`config.mk`:
```
export PLATFORM = asap7
export DESIGN_NAME = lock_code_writer
export DESIGN_NICKNAME = d
export VERILOG_FILES = /design/src/rtl/lock_pkg.sv /design/src/rtl/lock_entry_timer.sv /design/src/rtl/lock_code_writer.sv
export SDC_FILE = /design/constraint.sdc
export NUM_CORES = 1
export LEC_CHECK = 0
export BUFFER_PORTS_ARGS = -buffer_cell BUFx2_ASAP7_75t_R
export CORE_ASPECT_RATIO = 1.25
export CORE_MARGIN = 3
export CORE_UTILIZATION = 55
export CORNER = BC
export DETAILED_ROUTE_END_ITERATION = 10
export GPL_TIMING_DRIVEN = 0
export PLACE_DENSITY = 0.76
export SLEW_MARGIN = 20
export SYNTH_ARGS = -nofsm -noshare
export SYNTH_HDL_FRONTEND = slang
export SYNTH_HIERARCHICAL = 1
export SYNTH_MINIMUM_KEEP_SIZE = 0
export SYNTH_SLANG_ARGS = --single-unit
```
`constraint.sdc`:
```
# times in ps, capacitances in fF
create_clock -name clk -period 370 [get_ports clk]
set_input_delay 37 -clock clk [delete_from_list [all_inputs] [get_ports clk]]
set_output_delay 37 -clock clk [all_outputs]
set_load 1 [all_outputs]
```
`src/rtl/lock_pkg.sv`:
```
// Shared constants and state type for the keypad-side writer of the LOCK block.
package lock_pkg;

   localparam int         LOCK_W    = 32;
   localparam logic [3:0] KEY_CLEAR = 4'hA;
   localparam logic [3:0] KEY_ENTER = 4'hB;

   typedef enum logic [1:0] {
      IDLE   = 2'd0,
      ENTRY  = 2'd1,
      COMMIT = 2'd2
   } lock_wr_state_t;

   function automatic logic is_digit(input logic [3:0] k);
      return k <= 4'h9;
   endfunction

endpackage

```
`src/rtl/lock_entry_timer.sv`:
```
// Idle counter for the entry window: cleared on load, counts idle cycles,
// flags the cycle whose increment would reach TIMEOUT.
module lock_entry_timer #(
   parameter int TIMEOUT = 1000,
   parameter int TW      = $clog2(TIMEOUT + 1)
) (
   input  logic clk,
   input  logic rstN,
   input  logic i_clr,
   input  logic i_inc,
   output logic o_expired
);

   localparam logic [TW-1:0] LAST = TW'(TIMEOUT - 1);

   logic [TW-1:0] r_cnt;

   always_ff @(posedge clk or negedge rstN) begin
      if (!rstN)      r_cnt <= '0;
      else if (i_clr) r_cnt <= '0;
      else if (i_inc) r_cnt <= r_cnt + TW'(1);
   end

   // Expiry is seen on the edge that moves the count onto TIMEOUT.
   assign o_expired = i_inc && (r_cnt == LAST);

endmodule

```
`src/rtl/lock_code_writer.sv`:
```
// Collects keypad digits into a shadow code and commits full codes to LOCK
// via lockBuffer/readLock; partial codes are dropped on error, clear or timeout.
module lock_code_writer
   import lock_pkg::*;
#(
   parameter int DIGITS  = 8,
   parameter int DIGIT_W = 4,
   parameter int TIMEOUT = 1000
) (
   input  logic              clk,
   input  logic              rstN,
   input  logic              keyValid,
   input  logic [DIGIT_W-1:0] keyCode,
   output logic              keyReady,
   output logic              readLock,
   output logic [LOCK_W-1:0] lockBuffer,
   output logic              entryActive,
   output logic              entryError
);

   localparam int            CW   = $clog2(DIGITS + 1);
   localparam logic [CW-1:0] FULL = CW'(DIGITS);

   lock_wr_state_t    r_state;
   logic [LOCK_W-1:0] r_shadow;
   logic [CW-1:0]     r_count;
   logic              r_keyReady;
   logic              r_readLock;
   logic [LOCK_W-1:0] r_lockBuffer;
   logic              r_entryActive;
   logic              r_entryError;

   logic w_acc;
   logic w_digit;
   logic w_full;
   logic w_expired;
   logic w_timer_clr;
   logic w_timer_inc;

   assign w_acc       = keyValid && r_keyReady;
   assign w_digit     = is_digit(keyCode);
   assign w_full      = (r_count == FULL);
   assign w_timer_clr = w_acc || (r_state != ENTRY);
   assign w_timer_inc = (r_state == ENTRY) && !w_acc;

   lock_entry_timer #(.TIMEOUT(TIMEOUT)) u_timer (
      .clk       (clk),
      .rstN      (rstN),
      .i_clr     (w_timer_clr),
      .i_inc     (w_timer_inc),
      .o_expired (w_expired)
   );

   always_ff @(posedge clk or negedge rstN) begin
      if (!rstN) begin
         r_state       <= IDLE;
         r_shadow      <= '0;
         r_count       <= '0;
         r_keyReady    <= 1'b1;
         r_readLock    <= 1'b0;
         r_lockBuffer  <= '0;
         r_entryActive <= 1'b0;
         r_entryError  <= 1'b0;
      end else begin
         r_readLock   <= 1'b0;
         r_entryError <= 1'b0;
         case (r_state)
            IDLE: begin
               if (w_acc && w_digit) begin
                  r_shadow      <= {{(LOCK_W-DIGIT_W){1'b0}}, keyCode};
                  r_count       <= CW'(1);
                  r_state       <= ENTRY;
                  r_entryActive <= 1'b1;
               end else if (w_acc && keyCode == KEY_ENTER) begin
                  r_entryError <= 1'b1;
               end
            end
            ENTRY: begin
               if (w_acc) begin
                  if (w_digit) begin
                     if (w_full) begin
                        r_entryError <= 1'b1;
                     end else begin
                        r_shadow <= {r_shadow[LOCK_W-DIGIT_W-1:0], keyCode};
                        r_count  <= r_count + CW'(1);
                     end
                  end else if (keyCode == KEY_ENTER && w_full) begin
                     r_lockBuffer  <= r_shadow;
                     r_readLock    <= 1'b1;
                     r_keyReady    <= 1'b0;
                     r_entryActive <= 1'b0;
                     r_state       <= COMMIT;
                  end else if (keyCode == KEY_ENTER || keyCode == KEY_CLEAR) begin
                     r_entryError  <= (keyCode == KEY_ENTER);
                     r_shadow      <= '0;
                     r_count       <= '0;
                     r_entryActive <= 1'b0;
                     r_state       <= IDLE;
                  end
               end else if (w_expired) begin
                  r_entryError  <= 1'b1;
                  r_shadow      <= '0;
                  r_count       <= '0;
                  r_entryActive <= 1'b0;
                  r_state       <= IDLE;
               end
            end
            COMMIT: begin
               r_shadow   <= '0;
               r_count    <= '0;
               r_keyReady <= 1'b1;
               r_state    <= IDLE;
            end
            default: begin
               r_state       <= IDLE;
               r_keyReady    <= 1'b1;
               r_entryActive <= 1'b0;
            end
         endcase
      end
   end

   assign keyReady    = r_keyReady;
   assign readLock    = r_readLock;
   assign lockBuffer  = r_lockBuffer;
   assign entryActive = r_entryActive;
   assign entryError  = r_entryError;

endmodule
```
==> reports/results.txt <==
Most numerous cell in the Yosys netlist -> DFFASRHQNx1
Fill cells -> 575
Htree depth -> 3
Max-Cap Viols -> 0
Postcts setup bufs -> 0
Worst r2r src -> r_state[0]
Critical path class -> flip-flop to flip-flop
IO Port Bufs -> 42
Detailed Place HPWL -> 896 um
Routed wire length per instance -> 1.82 um
Total power -> 0.919 mW
Area Growth Syn to Fin -> 19.2%
VDD IR max -> 5.44 mV
I/O pins -> 43
CTS tree -> done
Worst Hold Class -> primary input to asynchronous set/reset pin
WL M2 -> 419 um
Footprint of the multi-input gates -> 22.9 um2
Max Root-Sink Buffers -> 2
# DRC -> 0
CP Launch Point -> r_state[0]
Distinct cells, synth -> 32
Worst skew pair latency -> 48 ps
Root buffer cell -> BUFx4
Cells after synthesis -> 400
Initial Util -> 0.573
Total grt overflow -> 0
DR pass1 iterations -> 4
Sequential element share of the synthesized area -> 0.524
Worst-path clk slew -> 20 ps
Final hold violations -> 0
Fin nets -> 545
Accumulated negative setup slack -> 0 ps
Detail Route M3 WL -> 608 um
Synth warn -> 33
Slew headroom -> 0.708
Final worst path period share -> 0.945
Core Region -> 106 um2
Dpl cells -> 610
Final setup viols -> 0
Routed wl M4 -> 95 um
Diode count -> 0
Async S/R FF share, synth -> 1.00
Non-Filler Instances -> 627
Global-route wire length before repair -> 1.84 mm
DRT iter0 DRCs -> 144
CTS-repair resized insts -> 0
Pin slew with the least headroom to its limit -> 93.5 ps
Pleak -> 34.0 nW
Synth top area share -> 0.524
DR vias/cell -> 6.51
Die extent in x -> 15.4 um
RSZ-0062 raised after global routing -> false
Worst-path fanout max -> 10
Synth cell count leaders -> DFFASRHQNx1 (84), INVx1 (77), OA21x2 (68), OR2x2 (34), AO221x1 (33)
CP arrival -> 384 ps
Fin crit period -> 350 ps
Status -> finished clean
DP Area -> 70.5 um2
Final Skew -> 3.82 ps
Yosys top cell by area -> DFFASRHQNx1
Post-route cell area -> 72.3 um2
Die area -> 273 um2
Max-slew violations -> 0
Vias in the first global route -> 3705
Highest clock rate -> 2860 MHz
Hold_buf cts -> 0
Synth Flop Type -> DFFASRHQNx1
FF/Latch Area -> 31.8 um2
GRT Overall Usage -> 0.0504
Row cnt -> 42
Final WL -> 1.14 mm
Syn_area_per_cell -> 0.152 um2
Vias post-DR -> 4079
Gp weighted congestion -> 0.551
Pin count of the biggest net entering global routing -> 33
Power Density -> 12700 mW/mm2
Sink Count -> 84
Final ANT Viol Nets -> 0
Die H -> 17.7 um
CTS Buf Count -> 9
Req. time, crit path -> 404 ps
Critical path endpoint category -> flip-flop
Synthesized area -> 60.7 um2
FF+latch count, synth -> 84
Share of cells above drive strength 1 -> 0.398
Top post-synthesis cells by area -> DFFASRHQNx1 (52%), OA21x2 (11%), AO221x1 (7.9%)
Crit start category -> flip-flop
## final timing paths
check,depth (start not counted),end,slack (ps)
worst max-delay path,13,r_shadow[28],20
worst min-delay path,2,lockBuffer[10],11
worst max register to register,13,r_shadow[28],20
worst min register to register,2,lockBuffer[31],48
max in group asynchronous,4,r_shadow[2],274
min in group clk,3,r_state[1],16
## power by group
| part | switching, mW | total, mW | internal (mW) |
|---|---|---|---|
| registers | 0.0306 | 0.381 | 0.351 |
| clock network | 0.121 | 0.227 | 0.105 |
| logic | 0.163 | 0.311 | 0.149 |
## stage by stage
stage / setup WS (ps) / hold WS [ps] / util
2_1_floorplan: 55.8 / 11.2 / -
6_report: 20.2 / 11.4 / 0.683
4_1_cts: 25.1 / 0.483 / 0.682
3_3_place_gp: 30.8 / 49.0 / 0.659
5_1_grt: 12.3 / 10.7 / 0.683
3_5_place_dp: 28.7 / 49.9 / 0.665
## per-layer routing
metal,vias to the layer above,track usage,share of wire
M7,-,0,0
M6,0,0,0
M5,0,0.0135,0.017
M4,34,0.0143,0.083
M3,246,0.108,0.53
M2,2258,0.106,0.37
M1,1541,-,-
## area by class of cell
class / instances / share of cell area
buffer: 26 / 0.0318
clock buffer: 12 / 0.0202
clock inverter: 4 / 0.00504
inverter: 80 / 0.0490
multi-input combinational: 208 / 0.317
sequential: 84 / 0.440
tap: 84 / 0.0339
tie: 84 / 0.0508
timing repair buffer: 45 / 0.0522
## layout by cell type, fill, tap and decap left out, drive strengths merged, types with 4 or more instances in the layout
cell and count:
OR2 34, XOR2 6, NOR2 4, AO221 33
OR4 6, NAND2 6, TIEHI 84, BUF 83
AND5 4, AND2 10, INV 84, AND3 8
DFFASRHQN 84, AO21 4, OA21 68, AO32 5
## sequential cells by signal (all words and copies together), names as in the netlist
| name | count |
|---|---|
| entryActive | 1 |
| r_shadow | 32 |
| u_timer/r_cnt | 10 |
| entryError | 1 |
| readLock | 1 |
| keyReady | 1 |
| r_state | 2 |
| lockBuffer | 32 |
| r_count | 4 |
## cells by family after synthesis
logic type      synth area share
compound gates             0.234
xor+xnor                  0.0211
buf+inv                   0.0963
flops                      0.524
other cells              0.00144
simple gates               0.123
## critical path, stage by stage (launching register included)
cell and delay, ps:
DFFASRHQNx1 58, INVx2 15, AND2x2 22, OA21x2 25, INVx2 15, OR4x1 36, NOR2x1 13, INVx1 9
OA211x2 26, OR4x1 29, BUFx6f 16, AOI21x1 25, BUFx6f 22, OA21x2 16
No activity file was read; power rests on OpenSTA's default activity.
